`src/rtl/pipe_pkg.sv`:
```
// Shared definitions for pipe_stage_reg: FSM state encoding, default widths
// and the control-bundle widths of each pipeline boundary.
package pipe_pkg;

  typedef enum logic [1:0] {
    EMPTY = 2'd0,
    BUSY  = 2'd1,
    FULL  = 2'd2
  } state_t;

  localparam int PIPE_PC_W   = 32;
  localparam int PIPE_CTRL_W = 32;
  localparam int PIPE_DATA_W = 128;

  localparam int IFID_CTRL_W  = 4;
  localparam int IDEX_CTRL_W  = 24;
  localparam int EXMEM_CTRL_W = 12;
  localparam int MEMWB_CTRL_W = 6;

endpackage

```
`src/rtl/pipe_slot.sv`:
```
// One storage entry (valid, pc, ctrl, data). clr beats load beats drop; with none of them
// asserted the entry is frozen bit-for-bit. clr always zeroes ctrl, pc/data only if ZERO_DATA_ON_FLUSH.
module pipe_slot #(
  parameter int PC_W               = 32,
  parameter int CTRL_W             = 32,
  parameter int DATA_W             = 128,
  parameter int ZERO_DATA_ON_FLUSH = 0
) (
  input  logic              clk,
  input  logic              rst_n,
  input  logic              clr,
  input  logic              load,
  input  logic              drop,
  input  logic [PC_W-1:0]   ld_pc,
  input  logic [CTRL_W-1:0] ld_ctrl,
  input  logic [DATA_W-1:0] ld_data,
  output logic              vld,
  output logic [PC_W-1:0]   pc,
  output logic [CTRL_W-1:0] ctrl,
  output logic [DATA_W-1:0] data
);

  always_ff @(posedge clk or negedge rst_n) begin
    if (!rst_n) begin
      vld  <= 1'b0;
      pc   <= '0;
      ctrl <= '0;
      data <= '0;
    end else if (clr) begin
      vld  <= 1'b0;
      ctrl <= '0;
      if (ZERO_DATA_ON_FLUSH != 0) begin
        pc   <= '0;
        data <= '0;
      end
    end else if (load) begin
      vld  <= 1'b1;
      pc   <= ld_pc;
      ctrl <= ld_ctrl;
      data <= ld_data;
    end else if (drop) begin
      vld  <= 1'b0;
    end
  end

endmodule

```
`src/rtl/pipe_stage_reg.sv`:
```
// Valid/ready pipeline register with 2-entry skid (1-cycle latency, registered in_ready), hold and flush.
// Optional perf counters enabled by `define PIPE_STAGE_PERF_EN.
module pipe_stage_reg
  import pipe_pkg::*;
#(
  parameter int PC_W               = PIPE_PC_W,
  parameter int CTRL_W             = PIPE_CTRL_W,
  parameter int DATA_W             = PIPE_DATA_W,
  parameter int ZERO_DATA_ON_FLUSH = 0
) (
  input  logic              clk,
  input  logic              rst_n,
  input  logic              flush,
  input  logic              hold,
  input  logic              in_valid,
  output logic              in_ready,
  input  logic [PC_W-1:0]   in_pc,
  input  logic [CTRL_W-1:0] in_ctrl,
  input  logic [DATA_W-1:0] in_data,
  output logic              out_valid,
  input  logic              out_ready,
  output logic [PC_W-1:0]   out_pc,
  output logic [CTRL_W-1:0] out_ctrl,
`ifdef PIPE_STAGE_PERF_EN
  output logic [DATA_W-1:0] out_data,
  output logic [31:0]       perf_stall_cnt,
  output logic [31:0]       perf_bubble_cnt,
  output logic [31:0]       perf_flush_cnt
`else
  output logic [DATA_W-1:0] out_data
`endif
);

  state_t state_q, state_d;
  logic   in_ready_q;
  logic   in_fire, out_fire;
  logic   main_load, main_from_skid, main_drop, skid_load, skid_drop;

  logic [PC_W-1:0]   skid_pc, main_ld_pc;
  logic [CTRL_W-1:0] skid_ctrl, main_ld_ctrl;
  logic [DATA_W-1:0] skid_data, main_ld_data;
  logic              skid_vld_unused;

  assign in_ready = in_ready_q;
  assign in_fire  = in_valid & in_ready_q;
  assign out_fire = out_valid & out_ready & ~hold;

  always_comb begin
    state_d        = state_q;
    main_load      = 1'b0;
    main_from_skid = 1'b0;
    main_drop      = 1'b0;
    skid_load      = 1'b0;
    skid_drop      = 1'b0;
    if (flush) begin
      state_d = EMPTY;
    end else begin
      case (state_q)
        EMPTY: if (in_fire) begin
          main_load = 1'b1;
          state_d   = BUSY;
        end
        BUSY: begin
          if (in_fire && out_fire) begin
            main_load = 1'b1;
          end else if (in_fire) begin
            skid_load = 1'b1;
            state_d   = FULL;
          end else if (out_fire) begin
            main_drop = 1'b1;
            state_d   = EMPTY;
          end
        end
        FULL: if (out_fire) begin
          main_load      = 1'b1;
          main_from_skid = 1'b1;
          skid_drop      = 1'b1;
          state_d        = BUSY;
        end
        default: state_d = EMPTY;
      endcase
    end
  end

  always_ff @(posedge clk or negedge rst_n) begin
    if (!rst_n) begin
      state_q    <= EMPTY;
      in_ready_q <= 1'b1;
    end else begin
      state_q    <= state_d;
      in_ready_q <= (state_d != FULL);
    end
  end

  assign main_ld_pc   = main_from_skid ? skid_pc   : in_pc;
  assign main_ld_ctrl = main_from_skid ? skid_ctrl : in_ctrl;
  assign main_ld_data = main_from_skid ? skid_data : in_data;

  pipe_slot #(
    .PC_W(PC_W), .CTRL_W(CTRL_W), .DATA_W(DATA_W), .ZERO_DATA_ON_FLUSH(ZERO_DATA_ON_FLUSH)
  ) u_main (
    .clk(clk), .rst_n(rst_n), .clr(flush), .load(main_load), .drop(main_drop),
    .ld_pc(main_ld_pc), .ld_ctrl(main_ld_ctrl), .ld_data(main_ld_data),
    .vld(out_valid), .pc(out_pc), .ctrl(out_ctrl), .data(out_data)
  );

  // Skid occupancy is already encoded by state FULL, so its valid bit is not consumed.
  pipe_slot #(
    .PC_W(PC_W), .CTRL_W(CTRL_W), .DATA_W(DATA_W), .ZERO_DATA_ON_FLUSH(ZERO_DATA_ON_FLUSH)
  ) u_skid (
    .clk(clk), .rst_n(rst_n), .clr(flush), .load(skid_load), .drop(skid_drop),
    .ld_pc(in_pc), .ld_ctrl(in_ctrl), .ld_data(in_data),
    .vld(skid_vld_unused), .pc(skid_pc), .ctrl(skid_ctrl), .data(skid_data)
  );

`ifdef PIPE_STAGE_PERF_EN
  always_ff @(posedge clk or negedge rst_n) begin
    if (!rst_n) begin
      perf_stall_cnt  <= '0;
      perf_bubble_cnt <= '0;
      perf_flush_cnt  <= '0;
    end else begin
      if (out_valid && (hold || !out_ready)) perf_stall_cnt <= perf_stall_cnt + 32'd1;
      if (!out_valid) perf_bubble_cnt <= perf_bubble_cnt + 32'd1;
      if (flush && (state_q != EMPTY)) perf_flush_cnt <= perf_flush_cnt + 32'd1;
    end
  end
`endif

endmodule

```
`config.mk`:
```
export PLATFORM = asap7
export DESIGN_NAME = pipe_stage_reg
export DESIGN_NICKNAME = d
export VERILOG_FILES = /design/src/rtl/pipe_pkg.sv /design/src/rtl/pipe_slot.sv /design/src/rtl/pipe_stage_reg.sv
export SDC_FILE = /design/constraint.sdc
export NUM_CORES = 1
export LEC_CHECK = 0
export ABC_AREA = 1
export ABC_CLOCK_PERIOD_IN_PS = 360
export BUFFER_PORTS_ARGS = -buffer_cell BUFx2_ASAP7_75t_R
export CORE_MARGIN = 2
export CORE_UTILIZATION = 45
export CORNER = TC
export DETAILED_ROUTE_END_ITERATION = 7
export GPL_ROUTABILITY_DRIVEN = 1
export HOLD_SLACK_MARGIN = 5.0
export PLACE_DENSITY = 0.75
export SLEW_MARGIN = 20
export SYNTH_ARGS = -nofsm -noshare
export SYNTH_HDL_FRONTEND = slang
export SYNTH_SLANG_ARGS = --single-unit
```
`constraint.sdc`:
```
# times in ps, capacitances in fF
create_clock -name clk -period 360 [get_ports clk]
set_input_delay 54 -clock clk [delete_from_list [all_inputs] [get_ports clk]]
set_output_delay 54 -clock clk [all_outputs]
set_load 1 [all_outputs]
```
`asap7_excerpts/config.mk`:
```
# Excerpt of asap7/config.mk
# A value set with ?= is a default, which the design's own settings replace.
export DONT_USE_CELLS          = *x1p*_ASAP7* *xp*_ASAP7*
export DONT_USE_CELLS          += SDF* ICG*
export MIN_ROUTING_LAYER       ?= M2
export MIN_CLK_ROUTING_LAYER   ?= M4
export MAX_ROUTING_LAYER       ?= M7
```
`asap7_excerpts/tech.lef`:
```
# Excerpt of asap7/lef/asap7_tech_1x_201209.lef
LAYER M1
  TYPE ROUTING ;
  DIRECTION VERTICAL ;
  PITCH 0.036 ;
  WIDTH 0.018 ;
END M1
LAYER M2
  TYPE ROUTING ;
  DIRECTION HORIZONTAL ;
  WIDTH 0.018 ;
  PITCH 0.045 0.036 ;
END M2
LAYER M3
  TYPE ROUTING ;
  DIRECTION VERTICAL ;
  PITCH 0.036 ;
  WIDTH 0.018 ;
END M3
LAYER M4
  TYPE ROUTING ;
  DIRECTION HORIZONTAL ;
  PITCH 0.048 ;
  WIDTH 0.024 ;
END M4
LAYER M5
  TYPE ROUTING ;
  DIRECTION VERTICAL ;
  PITCH 0.048 ;
  WIDTH 0.024 ;
END M5
LAYER M6
  TYPE ROUTING ;
  DIRECTION HORIZONTAL ;
  PITCH 0.064 ;
  WIDTH 0.032 ;
END M6
LAYER M7
  TYPE ROUTING ;
  DIRECTION VERTICAL ;
  PITCH 0.064 ;
  WIDTH 0.032 ;
  TYPE ROUTING ;
  DIRECTION VERTICAL ;
END M7
# Excerpt of asap7/lef/asap7sc7p5t_28_R_1x_220121a.lef
SITE asap7sc7p5t
  CLASS CORE ;
  SIZE 0.054 BY 0.270 ;
END asap7sc7p5t
```
`asap7_excerpts/setRC.tcl`:
```
# Excerpt of asap7/setRC.tcl
# Resistance in kohm and capacitance in fF, per um of wire. Final timing uses extracted values instead.
set_layer_rc -layer M2 -resistance 4.62311E-02 -capacitance 1.84542E-01
set_layer_rc -layer M3 -resistance 3.63251E-02 -capacitance 1.53955E-01
set_layer_rc -layer M4 -resistance 2.03083E-02 -capacitance 1.89434E-01
set_layer_rc -layer M5 -resistance 1.93005E-02 -capacitance 1.71593E-01
set_layer_rc -layer M6 -resistance 1.18619E-02 -capacitance 1.76146E-01
set_layer_rc -layer M7 -resistance 1.25311E-02 -capacitance 1.47030E-01
set_wire_rc -signal -resistance 3.23151E-02 -capacitance 1.73323E-01
set_wire_rc -clock -resistance 5.13971E-02 -capacitance 1.44549E-01
```
`asap7_excerpts/cells.lib`:
```
/* An excerpt, not the whole library; the values are those that the flow read. It holds, for a
   selection of cell families, the type with the most instances after synthesis (run 1). Some cells
   of the worst setup path after synthesis (run 1) are included. Delay tables are given for some
   arcs of that path, cut to the rows and columns near its slews and loads. Where several tables fit
   an arc's edges, the slowest sets its delay; tables that set no delay on this path are left out.
   All files have the units and conditions of the first. Everything else is left out. */
/* asap7/lib/NLDM/asap7sc7p5t_AO_RVT_TT_nldm_211120.lib.gz */
library (asap7sc7p5t_AO_RVT_TT_nldm_211120) {
  delay_model : table_lookup;
  capacitive_load_unit (1,ff);
  leakage_power_unit : "1pW";
  time_unit : "1ps";
  voltage_unit : "1V";
  nom_temperature : 25;
  nom_voltage : 0.7;
  operating_conditions (PVT_0P7V_25C) {
    process : 1;
    temperature : 25;
    voltage : 0.7;
  }
  lu_table_template (delay_template_7x7_x1) {
    variable_1 : input_net_transition;
    variable_2 : total_output_net_capacitance;
  }
  cell (AO21x1_ASAP7_75t_R) {
    area : 0.08748;
    pin (Y) {
      direction : output;
      function : "(A1 * A2) + (B)";
      max_capacitance : 46.08;
      timing () {
        related_pin : "A2";
        timing_sense : positive_unate;
        timing_type : combinational;
        cell_fall (delay_template_7x7_x1) {
          index_1 ("20, 40");
          index_2 ("0.72, 1.44, 2.88");
          values ( \
            "23.3386, 26.3504, 31.5679", \
            "28.2761, 31.4172, 36.8163" \
          );
        }
      }
    }
    pin (A1) {
      direction : input;
      capacitance : 0.556025;
      rise_capacitance : 0.556025;
      fall_capacitance : 0.547479;
    }
    pin (A2) {
      direction : input;
      capacitance : 0.57002;
      rise_capacitance : 0.57002;
      fall_capacitance : 0.56961;
    }
    pin (B) {
      direction : input;
      capacitance : 0.570737;
      rise_capacitance : 0.56451;
      fall_capacitance : 0.570737;
    }
  }
  cell (AOI21x1_ASAP7_75t_R) {
    area : 0.11664;
    pin (Y) {
      direction : output;
      function : "(!A1 * !B) + (!A2 * !B)";
      max_capacitance : 23.04;
      timing () {
        related_pin : "A1";
        timing_sense : negative_unate;
        timing_type : combinational;
        cell_fall (delay_template_7x7_x1) {
          index_1 ("40, 80");
          index_2 ("2.88, 5.76, 11.52");
          values ( \
            "25.0564, 34.2292, 50.5157", \
            "32.6864, 45.0458, 64.0724" \
          );
        }
      }
    }
    pin (A1) {
      direction : input;
      capacitance : 1.11252;
      rise_capacitance : 1.09883;
      fall_capacitance : 1.11252;
    }
    pin (A2) {
      direction : input;
      capacitance : 0.963289;
      rise_capacitance : 0.963289;
      fall_capacitance : 0.962465;
    }
    pin (B) {
      direction : input;
      capacitance : 1.13437;
      rise_capacitance : 1.13437;
      fall_capacitance : 1.1324;
    }
  }
}
/* asap7/lib/NLDM/asap7sc7p5t_INVBUF_RVT_TT_nldm_220122.lib.gz */
library (asap7sc7p5t_INVBUF_RVT_TT_nldm_211120) {
  lu_table_template (delay_template_7x7_x1) {
    variable_1 : input_net_transition;
    variable_2 : total_output_net_capacitance;
  }
  cell (BUFx2_ASAP7_75t_R) {
    area : 0.0729;
    pin (Y) {
      direction : output;
      function : "A";
      max_capacitance : 92.16;
      timing () {
        related_pin : "A";
        timing_sense : positive_unate;
        timing_type : combinational;
        cell_fall (delay_template_7x7_x1) {
          index_1 ("20, 40");
          index_2 ("1.44, 2.88, 5.76");
          values ( \
            "23.8343, 26.8191, 32.0155", \
            "30.2713, 33.4216, 38.7057" \
          );
        }
      }
    }
    pin (A) {
      direction : input;
      capacitance : 0.534279;
      rise_capacitance : 0.534279;
      fall_capacitance : 0.53423;
    }
  }
  cell (INVx1_ASAP7_75t_R) {
    area : 0.04374;
    leakage_power () {
      value : 51.1588;
    }
    pin (Y) {
      direction : output;
      function : "!A";
      max_capacitance : 46.08;
      timing () {
        related_pin : "A";
        timing_sense : negative_unate;
        timing_type : combinational;
        cell_rise (delay_template_7x7_x1) {
          index_1 ("40, 80, 160");
          index_2 ("2.88, 5.76, 11.52");
          values ( \
            "28.2361, 39.9619, 62.513", \
            "38.7407, 54.3196, 77.9532", \
            "53.061, 74.7708, 106.1" \
          );
        }
      }
    }
    pin (A) {
      direction : input;
      capacitance : 0.619928;
      rise_capacitance : 0.619928;
      fall_capacitance : 0.619647;
    }
  }
}
/* asap7/lib/NLDM/asap7sc7p5t_OA_RVT_TT_nldm_211120.lib.gz */
library (asap7sc7p5t_OA_RVT_TT_nldm_211120) {
  lu_table_template (delay_template_7x7_x1) {
    variable_1 : input_net_transition;
    variable_2 : total_output_net_capacitance;
  }
  cell (OAI21x1_ASAP7_75t_R) {
    area : 0.11664;
    leakage_power () {
      value : 140.085;
    }
    pin (Y) {
      direction : output;
      function : "(!A1 * !A2) + (!B)";
      max_capacitance : 46.08;
      timing () {
        related_pin : "B";
        timing_sense : negative_unate;
        timing_type : combinational;
        when : "(!A1 * A2)";
        cell_rise (delay_template_7x7_x1) {
          index_1 ("10, 20, 40");
          index_2 ("0.72, 1.44");
          values ( \
            "7.60253, 9.22537", \
            "10.0604, 12.2765", \
            "13.3827, 16.5399" \
          );
        }
      }
    }
    pin (A1) {
      direction : input;
      capacitance : 1.1124;
      rise_capacitance : 1.1124;
      fall_capacitance : 1.09705;
    }
    pin (A2) {
      direction : input;
      capacitance : 0.952497;
      rise_capacitance : 0.952497;
      fall_capacitance : 0.952422;
    }
    pin (B) {
      direction : input;
      capacitance : 1.25069;
      rise_capacitance : 1.24855;
      fall_capacitance : 1.25069;
    }
  }
}
/* asap7/lib/NLDM/asap7sc7p5t_SEQ_RVT_TT_nldm_220123.lib */
library (asap7sc7p5t_SEQ_RVT_TT_nldm_220123) {
  lu_table_template (delay_template_7x7) {
    variable_1 : input_net_transition;
    variable_2 : total_output_net_capacitance;
  }
  cell (DFFASRHQNx1_ASAP7_75t_R) {
    area : 0.37908;
    pin (QN) {
      direction : output;
      function : "IQN";
      max_capacitance : 46.08;
      timing () {
        related_pin : "CLK";
        timing_sense : non_unate;
        timing_type : rising_edge;
        cell_fall (delay_template_7x7) {
          index_1 ("5, 10");
          index_2 ("5.76, 11.52");
          values ( \
            "80.6453, 102.26", \
            "82.3745, 103.994" \
          );
        }
      }
    }
    pin (CLK) {
      direction : input;
      capacitance : 0.462899;
      rise_capacitance : 0.462899;
      fall_capacitance : 0.461096;
    }
    pin (D) {
      direction : input;
      capacitance : 0.561679;
      rise_capacitance : 0.561679;
      fall_capacitance : 0.558755;
    }
    pin (RESETN) {
      direction : input;
      capacitance : 0.73979;
      rise_capacitance : 0.73979;
      fall_capacitance : 0.737324;
    }
    pin (SETN) {
      direction : input;
      capacitance : 1.07945;
      rise_capacitance : 1.07724;
      fall_capacitance : 1.07945;
    }
    ff (IQN,IQNN) {
      clear : "!SETN";
      clocked_on : "CLK";
      next_state : "!D";
      preset : "!RESETN";
    }
  }
}
/* asap7/lib/NLDM/asap7sc7p5t_SIMPLE_RVT_TT_nldm_211120.lib.gz */
library (asap7sc7p5t_SIMPLE_RVT_TT_nldm_211120) {
  cell (NAND2x1_ASAP7_75t_R) {
    area : 0.08748;
    leakage_power () {
      value : 91.2355;
    }
    pin (Y) {
      direction : output;
      function : "(!A) + (!B)";
      max_capacitance : 46.08;
    }
    pin (A) {
      direction : input;
      capacitance : 0.990183;
      rise_capacitance : 0.990183;
      fall_capacitance : 0.953971;
    }
    pin (B) {
      direction : input;
      capacitance : 0.990331;
      rise_capacitance : 0.988843;
      fall_capacitance : 0.990331;
    }
  }
}
```
-- Use of the excerpt's cells after synthesis (run 1)
- cells by type (library cell ; number ; total area (µm²)):
    INVx1 ; 549 ; 24.013
    OAI21x1 ; 530 ; 61.819
    NAND2x1 ; 470 ; 41.116
    DFFASRHQNx1 ; 388 ; 147.083
    AO21x1 ; 161 ; 14.084
    BUFx2 ; 77 ; 5.613
    AOI21x1 ; 29 ; 3.383
    other types (19) ; 167 ; 17.423
    all cells ; 2371 ; 314.534

-- Cell delays on the worst setup path before layout (run 1)
OpenSTA, ideal clock, no wires.
- kind: register to register
- clock arrival at the launching flip-flop: 0.0 ps
- arc by arc (library cell ; arc ; edge in and out ; input transition (ps) ; fanout ; load capacitance (fF) ; cell delay (ps)):
    DFFASRHQNx1 ; CLK to QN ; rise to fall ; 0.0 ; 5 ; 6.45 ; 81.5
    INVx1 ; A to Y ; fall to rise ; 60.7 ; 4 ; 3.57 ; 37.0
    AOI21x1 ; A1 to Y ; rise to fall ; 44.8 ; 5 ; 3.67 ; 28.6
    BUFx2 ; A to Y ; fall to fall ; 34.8 ; 10 ; 5.34 ; 36.2
    BUFx2 ; A to Y ; fall to fall ; 22.8 ; 10 ; 5.70 ; 32.8
    AO21x1 ; A2 to Y ; fall to fall ; 23.6 ; 1 ; 1.25 ; 26.5
    OAI21x1 ; B to Y ; fall to rise ; 13.5 ; 1 ; 0.56 ; 8.1
- data arrival time: 250.6 ps
- required time: 331.7 ps
- setup slack: 81.1 ps

==> results of run 1 <==
[cells in the mapped netlist (all sizes together)]
| master | number | area, um2 |
|---|---|---|
| AND3 | 1 | 0.0875 |
| NAND2 | 472 | 41.4 |
| NOR2 | 31 | 2.89 |
| OA21 | 1 | 0.102 |
| DFFASRHQN | 388 | 147 |
| AO21 | 161 | 14.1 |
| AO22 | 1 | 0.131 |
| TIEHI | 1 | 0.0437 |
| OAI21 | 530 | 61.8 |
| NOR3 | 2 | 0.452 |
| BUF | 152 | 14.1 |
| AND5 | 1 | 0.117 |
| INV | 553 | 24.3 |
| NAND3 | 3 | 0.612 |
| AND2 | 45 | 3.94 |
| AOI21 | 29 | 3.38 |
[power by group through the flow]
| stage | clock, mW | combinational (mW) | sequential, mW |
|---|---|---|---|
| finish | 0.972 | 1.72 | 1.88 |
| global route | 1.02 | 1.82 | 1.90 |
| CTS | 0.984 | 1.72 | 1.88 |
| detailed placement | 0 | 1.64 | 1.91 |
| global placement | 0 | 1.63 | 1.90 |
| floorplan | 0 | 1.27 | 1.87 |
[cell type report]
cell class | count | share of cell area (%)
inverter | 553 | 6.07
clock inverter | 11 | 0.372
multi-input combinational | 1277 | 32.3
tie | 388 | 4.25
clock buffer | 30 | 2.06
timing repair buffer | 841 | 16.4
sequential | 388 | 36.8
tap | 243 | 1.77
[worst max-delay path, cell delays in order, from the launching register on]
cell and delay (ps):
DFFASRHQNx1 87, INVx2 26, NAND2x2 14, NOR2x1 18, NAND2x2 13, BUFx6f 22, BUFx10 31, NAND2x1 38
OAI21x1 18, OAI21x1 16
[sequential cells by signal (all words and copies together) (netlist names)]
register	cells
in_ready	1
u_main.data	128
u_main.pc	32
u_skid.ctrl	32
u_main.vld	1
u_skid.pc	32
u_skid.data	128
u_main.ctrl	32
state_q	2
[cells by family after synthesis]
family                 after synthesis  share of synthesized area (%)
AOI/OAI and AO/OA                  722                           25.3
buffers and inverters              705                           12.2
and+or+nand+nor                    555                           15.7
DFF                                388                           46.8
other                                1                         0.0139
[repair_timing]
action | CTS | global route
hold endpoints to repair | 410 | 1
hold buffers | 356 | 1
setup buffers | 0 | 0
[per-layer routing]
metal	vias to the layer above	track usage, %	share of wire (%)
M6	0	0	0
M5	0	2.16	3.9
M2	12700	22.4	35
M7	-	0	0
M3	1636	19.3	48
M4	252	3.08	13
M1	8965	-	-
[worst max-delay path by stage]
stage	endpoint	slack (ps)	cells past startpoint
6_report	u_main.data[75]$_DFFE_PN0P_	10	9
5_1_grt	u_main.data[75]$_DFFE_PN0P_	6	9
4_1_cts	u_main.data[75]$_DFFE_PN0P_	31	9
3_5_place_dp	u_skid.data[120]$_DFFE_PN0P_	34	7
3_3_place_gp	in_ready$_DFF_PN1_	37	6
2_1_floorplan	u_main.data[0]$_DFFE_PN0P_	81	6
[metrics by stage]
stage	instances	setup slack, ps	power (mW)	util (%)	instance area (um2)
finish	3731	9.82	4.57	57.9	399
global route	3731	5.64	4.74	57.9	399
CTS	3730	30.6	4.58	57.9	399
detailed placement	3333	33.7	3.55	52.7	364
global placement	3333	36.8	3.53	52.7	364
floorplan	2758	81.1	3.14	-	331
==> qor.csv, run 1 <==
stage,metric,value,unit
route,Routed Antenna Nets,0,
pwr,Pleak,258,nW
yosys,Synth Warn #,1,
layout,P&R area growth vs syn,27.0,%
timing,Rel. slew slack,54.6,%
floorplan,I/O pin cnt,392,
min_path,Hold Path Sink,u_skid.data[127]$_DFFE_PN0P_,
route,First-pass DRT Iterations,4,
pwr,switching share of power,36.5,%
min_path,Hold Crit Class,primary input to register,
pwr,Comb power frac,37.6,%
yosys,Synth cell types,26,
yosys,cell area after synthesis,315,um2
route,M4 wire len,972,um
pwr,Cell Int Power,2.90,mW
critical_path,Crit Path Max Fanout,54,
floorplan,Core Area,690,um2
critical_path,Setup crit end kind,register,
critical_path,FF-to-FF setup slack,10,ps
layout,multi-input gate area in the final layout,129,um2
floorplan,die outline height,30.4,um
critical_path,reg2reg end,u_main.data[75]$_DFFE_PN0P_,
route,vias per cell,6.31,
critical_path,Critical Path Source,state_q[1]$_DFF_PN0_,
outcome,status,completed,
layout,nets@finish,3670,
cts,"Clk Latency, worst-skew pair",95,ps
yosys,Syn Inst Count,2371,
timing,TNS Setup,0,ps
critical_path,CP required,430,ps
pwr,sequential share of power,41.2,%
yosys,syn avg cell area,0.133,um2
timing,"Setup violations, final",0,
global_routing,vias in the first global route,22000,
placement,routability cong.,0.551,
timing,f_max,2.86,GHz
timing,Worst Tran Pin Value,145,ps
global_routing,largest net degree at the start of global routing,58,
cts,H-tree levels,1,
floorplan,die area,926,um2
job,number of max-cap violations,0,
layout,"commonest non-fill, non-tap cell in the layout",BUFx2,
timing,Slew Limit Fails,0,
yosys,#FFs+latches synth,388,
critical_path,R2R depth,9,
floorplan,Die Wd,30.4,um
yosys,"Seq/Total Area, Yosys",46.8,%
cts,clk root buf,BUFx8,
route,wl on M2,2670,um
timing,final hold vios,0,
cts,Worst-path clk slew,18,ps
cts,clk sinks,388,
route,Routed WL,7530,um
min_path,Hold Path Depth,5,
route,via count,23500,
layout,register area,147,um2
layout,"commonest cells after routing, fill and taps aside","747 x BUFx2, 549 x INVx1, 530 x OAI21x1",
pwr,Net Switching,1.67,mW
timing,Tmin final,350,ps
global_routing,grt total ovfl,0,
cts,CTS tree,done,
floorplan,starting density of the core,45.6,%
global_routing,Total GRT Usage,9.58,%
layout,antenna diode count,0,
timing,Worst Skew,10.2,ps
route,routed len/inst,2.02,um
route,DRC Markers,0,
global_routing,first-pass GRT wire length,11800,um
pwr,clock share of power,21.3,%
timing,Hold Worst Slack,13.6,ps
layout,layout cell share with drive strength beyond 1,26.9,%
timing,RSZ-0062 raised after global routing,false,
route,Initial DRC Count,407,
timing,Final Cycle Share,97.3,%
critical_path,Reg-to-Reg Start,state_q[1]$_DFF_PN0_,
cts,CTS Buffer Depth,3,
placement,Port Buf Inserts,391,
pwr,power per cell area,11400,nW/um2
floorplan,Cell Rows,97,
critical_path,critical path class,register to register,
route,M3 Wirelength,3590,um
min_path,hold wc startpoint,in_data[127],
critical_path,CP arrival,421,ps
placement,DP HPWL,5430,um
cts,Num CTS Buffers,23,
critical_path,crit path launch type,register,
layout,fillcell total,3354,
pwr,VDD IR max,5.57,mV
Note: power is estimated with default switching activity, not from simulation.
==> run 2, diff against run 1 <==
CTS_BUF_LIST = BUFx4_ASAP7_75t_R BUFx8_ASAP7_75t_R BUFx16f_ASAP7_75t_R   (was not set)
MAX_ROUTING_LAYER = M5   (was not set)
==> qor.csv, run 2 (synthesized netlist as in run 1, its figures left out) <==
stage,metric,value,unit,change
pwr,switching share of power,36.7,%,was 36.5%
floorplan,Cell Rows,97,,unchanged
pwr,clock share of power,20.2,%,was 21.3%
pwr,sequential share of power,41.8,%,was 41.2%
pwr,Net Switching,1.65,mW,was 1.67 mW
route,via count,23500,,about the same
critical_path,crit-path max cell delay,86,ps,was 87 ps
route,vias per cell,6.31,,about the same
route,Routed WL,7490,um,was 7530 um
critical_path,Crit Path Max Fanout,48,,was 54
layout,nets@finish,3664,,was 3670
critical_path,slowest cell on the critical path,DFFASRHQNx1,,unchanged
placement,Port Buf Inserts,391,,unchanged
floorplan,starting density of the core,45.6,%,unchanged
cts,"Clk Latency, worst-skew pair",95,ps,about the same
pwr,power per cell area,11300,nW/um2,was 11400 nW/um2
timing,Final Cycle Share,97.5,%,was 97.3%
critical_path,R2R depth,9,,unchanged
critical_path,CP Buf/Inv Count,3,,unchanged
floorplan,Core Area,690,um2,unchanged
pwr,Cell Int Power,2.85,mW,was 2.90 mW
timing,"Setup violations, final",0,,unchanged
timing,Worst Skew,10.6,ps,was 10.2 ps
layout,antenna diode count,0,,unchanged
critical_path,critical path class,register to register,,unchanged
placement,routability cong.,0.599,,was 0.551
cts,CTS Buffer Depth,3,,unchanged
route,First-pass DRT Iterations,4,,unchanged
cts,CTS tree,done,,unchanged
layout,P&R area growth vs syn,26.4,%,was 27.0%
floorplan,I/O pin cnt,392,,unchanged
timing,Tmin final,351,ps,was 350 ps
global_routing,vias in the first global route,21400,,was 22000
outcome,status,completed,,unchanged
timing,TNS Setup,0,ps,unchanged
cts,Worst-path clk slew,18,ps,about the same
global_routing,Total GRT Usage,12.4,%,was 9.58%
timing,f_max,2.85,GHz,was 2.86 GHz
cts,Num CTS Buffers,23,,unchanged
critical_path,CP cell instances,INVx2 > NAND2x2 > NOR2x1 > NAND2x2 > BUFx6f > BUFx10 > NAND2x1 > OAI21x1 > OAI21x1,,unchanged
critical_path,cell class contributing the biggest share of worst-path delay,flip-flops,,unchanged
timing,Slew Limit Fails,0,,unchanged
route,Routed Antenna Nets,0,,unchanged
layout,"commonest non-fill, non-tap cell in the layout",BUFx2,,unchanged
timing,Final WS setup,9.05,ps,was 9.82 ps
pwr,Comb power frac,38.0,%,was 37.6%
min_path,Hold Crit Class,primary input to register,,unchanged
route,DRC Markers,0,,unchanged
route,Initial DRC Count,431,,was 407
timing,Rel. slew slack,53.8,%,was 54.6%
layout,biggest regs,"u_main.data (128), u_skid.data (128)",,unchanged
placement,Post-Place Setup Slack,33.3,ps,was 33.7 ps
job,number of max-cap violations,0,,unchanged
route,routed len/inst,2.01,um,was 2.02 um
timing,final hold vios,0,,unchanged
pwr,VDD IR max,6.00,mV,was 5.57 mV
floorplan,die outline height,30.4,um,unchanged
min_path,hold wc startpoint,in_pc[18],,was in_data[127]
layout,layout cell share with drive strength beyond 1,26.8,%,was 26.9%
cts,clk root buf,BUFx8,,unchanged
critical_path,CP required,432,ps,was 430 ps
min_path,Hold Path Depth,5,,unchanged
cts,H-tree levels,1,,unchanged
timing,RSZ-0062 raised after global routing,false,,unchanged
cts,clk sinks,388,,unchanged
critical_path,reg2reg end,u_main.data[79]$_DFFE_PN0P_,,was u_main.data[75]$_DFFE_PN0P_
global_routing,first-pass GRT wire length,11700,um,was 11800 um
placement,DP HPWL,5350,um,was 5430 um
floorplan,Die Wd,30.4,um,unchanged
floorplan,die area,926,um2,unchanged
critical_path,CP arrival,423,ps,was 421 ps
pwr,Pleak,256,nW,was 258 nW
global_routing,largest net degree at the start of global routing,81,,was 58
layout,final core area utilization,57.6,%,was 57.9%
critical_path,crit path launch type,register,,unchanged
critical_path,Reg-to-Reg Start,state_q[1]$_DFF_PN0_,,unchanged
critical_path,Setup crit end kind,register,,unchanged
global_routing,grt total ovfl,0,,unchanged
layout,"commonest cells after routing, fill and taps aside","745 x BUFx2, 549 x INVx1, 530 x OAI21x1",,"was 747 x BUFx2, 549 x INVx1, 530 x OAI21x1"
min_path,Hold Path Sink,u_skid.pc[18]$_DFFE_PN0P_,,was u_skid.data[127]$_DFFE_PN0P_
timing,Worst Tran Pin Value,148,ps,was 145 ps
critical_path,FF-to-FF setup slack,9,ps,was 10 ps
layout,fillcell total,3315,,was 3354
[run 2: changes by cell type in the layout (fill, tap and decap cells not counted)]
cell	delta
INVx2	+3
CKINVDCx5p33	-1
BUFx10	-3
BUFx4	+3
INVx3	-1
BUFx6f	-3
BUFx2	-2
INVx4	+1
CKINVDCx6p67	-1
BUFx3	-4
[run 2: power groups by stage]
stage / clock, mW / combinational (mW) / sequential [mW]
2_1_floorplan: 0 / 1.27 / 1.87
3_3_place_gp: 0 / 1.63 / 1.90
3_5_place_dp: 0 / 1.64 / 1.91
4_1_cts: 0.923 / 1.71 / 1.88
5_1_grt: 0.960 / 1.82 / 1.90
6_report: 0.911 / 1.71 / 1.88
[run 2: area by class of cell]
type                       instances  area (um2)  share of cell area [%]
sequential                       388         147                    37.0
multi-input combinational       1277         129                    32.4
timing repair buffer             835        64.9                    16.3
inverter                         553        24.3                    6.10
tie                              388        17.0                    4.27
clock buffer                      27        7.42                    1.87
tap                              243        7.09                    1.78
clock inverter                    12        1.01                   0.253
[run 2: worst register-to-register path, delay by kind of cell, from the launching register on]
kind / cells / stage delay, ps
buf+inv: 3 / 90
simple gates: 4 / 114
compound gates: 2 / 36
flops: 1 / 86
[run 2: through the flow]
step | instances | cell area [um2] | power [mW] | hold WS, ps
after floorplan | 2758 | 331 | 3.14 | 27.3
after global placement | 3328 | 363 | 3.53 | 61.6
after detailed placement | 3328 | 363 | 3.55 | 61.2
after CTS | 3723 | 398 | 4.52 | 5.93
after global routing | 3723 | 398 | 4.67 | 7.24
final | 3723 | 398 | 4.50 | 12.1
[run 2: routing by layer]
layer / global-route usage, % / up-vias / routed length [um]
M7: - / - / 0
M6: - / 0 / 0
M5: 2.11 / 0 / 277
M4: 3.51 / 240 / 963
M3: 18.9 / 1539 / 3560
M2: 22.1 / 12800 / 2690
M1: - / 8951 / -
[run 2: worst max path at each step]
| stage | from | endpoint | depth (start not counted) |
|---|---|---|---|
| 3_3_place_gp | state_q[1]$_DFF_PN0_ | u_main.data[5]$_DFFE_PN0P_ | 9 |
| 5_1_grt | state_q[1]$_DFF_PN0_ | u_main.data[79]$_DFFE_PN0P_ | 9 |
| 2_1_floorplan | state_q[0]$_DFF_PN0_ | u_main.data[0]$_DFFE_PN0P_ | 6 |
| 4_1_cts | state_q[1]$_DFF_PN0_ | u_main.data[6]$_DFFE_PN0P_ | 9 |
| 3_5_place_dp | state_q[1]$_DFF_PN0_ | u_main.data[7]$_DFFE_PN0P_ | 9 |
| 6_report | state_q[1]$_DFF_PN0_ | u_main.data[79]$_DFFE_PN0P_ | 9 |
[run 2: repair_timing]
item,4_1_cts,5_1_grt
hold buffers,356,0
endpoints found under the hold margin,432,0
setup buffers,0,0
==> run 3, diff against run 2 <==
--- a/config.mk
+++ b/config.mk
@@ -12,5 +12,5 @@
 export CORE_UTILIZATION = 45
 export CORNER = TC
-export CTS_BUF_LIST = BUFx4_ASAP7_75t_R BUFx8_ASAP7_75t_R BUFx16f_ASAP7_75t_R
+export CTS_BUF_LIST = BUFx2_ASAP7_75t_R
 export DETAILED_ROUTE_END_ITERATION = 7
 export GPL_ROUTABILITY_DRIVEN = 1
@@ -22,2 +22,3 @@
 export SYNTH_HDL_FRONTEND = slang
 export SYNTH_SLANG_ARGS = --single-unit
+export TNS_END_PERCENT = 20
==> constraint.sdc (replaced) <==
# times in ps, capacitances in fF
create_clock -name clk -period 360 [get_ports clk]
set_input_delay 54 -clock clk [delete_from_list [all_inputs] [get_ports clk]]
set_output_delay 54 -clock clk [all_outputs]
set_load 5 [all_outputs]
==> qor.csv, run 3 (synthesized netlist as in run 1, its figures left out) <==
stage,metric,value,unit,change
timing,TNS Setup,0,ps,unchanged
route,Initial DRC Count,469,,was 431
layout,fillcell total,2996,,was 3315
cts,CTS tree,done,,unchanged
layout,"commonest non-fill, non-tap cell in the layout",BUFx2,,unchanged
layout,P&R area growth vs syn,36.0,%,was 26.4%
layout,antenna diode count,0,,unchanged
timing,Final Cycle Share,96.6,%,was 97.5%
floorplan,starting density of the core,45.6,%,unchanged
floorplan,Die Wd,30.4,um,unchanged
timing,f_max,2.88,GHz,was 2.85 GHz
global_routing,largest net degree at the start of global routing,82,,was 81
cts,"Clk Latency, worst-skew pair",112,ps,was 95 ps
timing,Worst Skew,11.8,ps,was 10.6 ps
floorplan,Cell Rows,97,,unchanged
cts,clk sinks,388,,unchanged
global_routing,vias in the first global route,24000,,was 21400
timing,final hold vios,0,,unchanged
global_routing,grt total ovfl,0,,unchanged
pwr,Pleak,281,nW,was 256 nW
placement,routability cong.,0.599,,unchanged
critical_path,FF-to-FF setup slack,12,ps,was 9 ps
cts,H-tree levels,3,,was 1
layout,biggest regs,"u_main.data (128), u_skid.data (128)",,unchanged
timing,Final WS setup,12.3,ps,was 9.05 ps
route,Routed WL,8670,um,was 7490 um
floorplan,die outline height,30.4,um,unchanged
job,number of max-cap violations,0,,unchanged
min_path,Hold Crit Class,primary input to register,,unchanged
outcome,status,completed,,unchanged
critical_path,R2R depth,9,,unchanged
route,First-pass DRT Iterations,4,,unchanged
pwr,VDD IR max,4.84,mV,was 6.00 mV
floorplan,die area,926,um2,unchanged
layout,fin area,428,um2,was 398 um2
timing,Rel. slew slack,50.0,%,was 53.8%
global_routing,Total GRT Usage,13.8,%,was 12.4%
placement,Port Buf Inserts,391,,unchanged
cts,Num CTS Buffers,72,,was 23
timing,Slew Limit Fails,0,,unchanged
min_path,Hold Path Depth,7,,was 5
timing,Worst Tran Pin Value,160,ps,was 148 ps
floorplan,Core Area,690,um2,unchanged
route,vias per cell,6.31,,about the same
layout,layout cell share with drive strength beyond 1,35.8,%,was 26.8%
global_routing,first-pass GRT wire length,12900,um,was 11700 um
timing,"Setup violations, final",0,,unchanged
layout,Post-Layout Cell Count,4215,,was 3723
critical_path,Reg-to-Reg Start,state_q[1]$_DFF_PN0_,,unchanged
cts,CTS Buffer Depth,3,,unchanged
floorplan,I/O pin cnt,392,,unchanged
placement,Post-Place Setup Slack,33.3,ps,unchanged
route,routed len/inst,2.06,um,was 2.01 um
critical_path,Critical Path Source,state_q[1]$_DFF_PN0_,,unchanged
placement,DP HPWL,5350,um,unchanged
critical_path,CP required,447,ps,was 432 ps
timing,Tmin final,348,ps,was 351 ps
layout,"commonest cells after routing, fill and taps aside","1263 x BUFx2, 549 x INVx1, 530 x OAI21x1",,"was 745 x BUFx2, 549 x INVx1, 530 x OAI21x1"
critical_path,Critical Path Sink,u_main.data[79]$_DFFE_PN0P_,,unchanged
layout,nets@finish,4129,,was 3664
route,DRC Markers,0,,unchanged
critical_path,Setup crit end kind,register,,unchanged
timing,RSZ-0062 raised after global routing,false,,unchanged
critical_path,critical path class,register to register,,unchanged
critical_path,crit path launch type,register,,unchanged
pwr,total power,4.88,mW,was 4.50 mW
placement,DP Cell Count,3328,,unchanged
critical_path,Crit Path Max Fanout,48,,unchanged
critical_path,reg2reg end,u_main.data[79]$_DFFE_PN0P_,,unchanged
placement,dpl cell area,363,um2,unchanged
route,via count,26600,,was 23500
cts,clk root buf,BUFx2,,was BUFx8
critical_path,CP arrival,435,ps,was 423 ps
pwr,power per cell area,11400,nW/um2,was 11300 nW/um2
cts,Worst-path clk slew,26,ps,was 18 ps
route,Routed Antenna Nets,0,,unchanged
run 3: cell type report:
| class | instances | area, um2 | share of cell area, % |
|---|---|---|---|
| multi-input combinational | 1277 | 129 | 30.2 |
| sequential | 388 | 147 | 34.4 |
| inverter | 553 | 24.3 | 5.67 |
| clock inverter | 10 | 0.583 | 0.136 |
| tap | 243 | 7.09 | 1.66 |
| tie | 388 | 17.0 | 3.97 |
| timing repair buffer | 1251 | 95.2 | 22.3 |
| clock buffer | 105 | 7.65 | 1.79 |
run 3: per-stage QoR:
stage | utilization (%) | hold slack, ps
final | 62.0 | 20.8
after CTS | 61.1 | -23.0
after floorplan | - | 27.3
after global routing | 62.0 | 5.26
after global placement | 52.6 | 61.6
after detailed placement | 52.6 | 61.2
run 3: report_power, final:
group	switching (mW)	internal [mW]	leakage, nW
clock	0.479	0.292	7.67
sequential	0.189	1.69	64.9
combinational	1.36	0.866	208
run 3: worst min-delay path by stage:
| stage | endpoint | slack (ps) | start |
|---|---|---|---|
| after floorplan | in_ready$_DFF_PN1_ | 27 | rst_n |
| after global placement | u_skid.ctrl[17]$_DFFE_PN0P_ | 62 | u_skid.ctrl[17]$_DFFE_PN0P_ |
| after detailed placement | u_skid.ctrl[17]$_DFFE_PN0P_ | 61 | u_skid.ctrl[17]$_DFFE_PN0P_ |
| after CTS | u_skid.ctrl[0]$_DFFE_PN0P_ | -23 | in_ctrl[0] |
| after global routing | u_skid.data[107]$_DFFE_PN0P_ | 5 | in_data[107] |
| final | u_main.data[93]$_DFFE_PN0P_ | 21 | in_data[93] |
run 3: timing repair:
item | CTS | global route
hold endpoints to repair | 469 | 95
setup buffers | 0 | 3
setup endpoints to repair | 0 | 4
hold buffers | 689 | 80
run 3: critical path, cell delays in order (launching register included):
cell and delay, ps:
DFFASRHQNx1 77, INVx2 22, NAND2x2 13, NOR2x1 18, NAND2x2 15, BUFx6f 25, BUFx10 33, NAND2x1 39
OAI21x1 20, OAI21x1 16
run 3: metal layers:
layer	vias to the layer above	routed length, um	part of all wire, %	global-route usage, %
M4	330	1230	14	4.00
M2	14200	2810	32	23.5
M1	9908	-	-	-
M7	-	0	0	-
M6	0	0	0	-
M5	0	369	4.3	2.96
M3	2147	4260	49	21.5
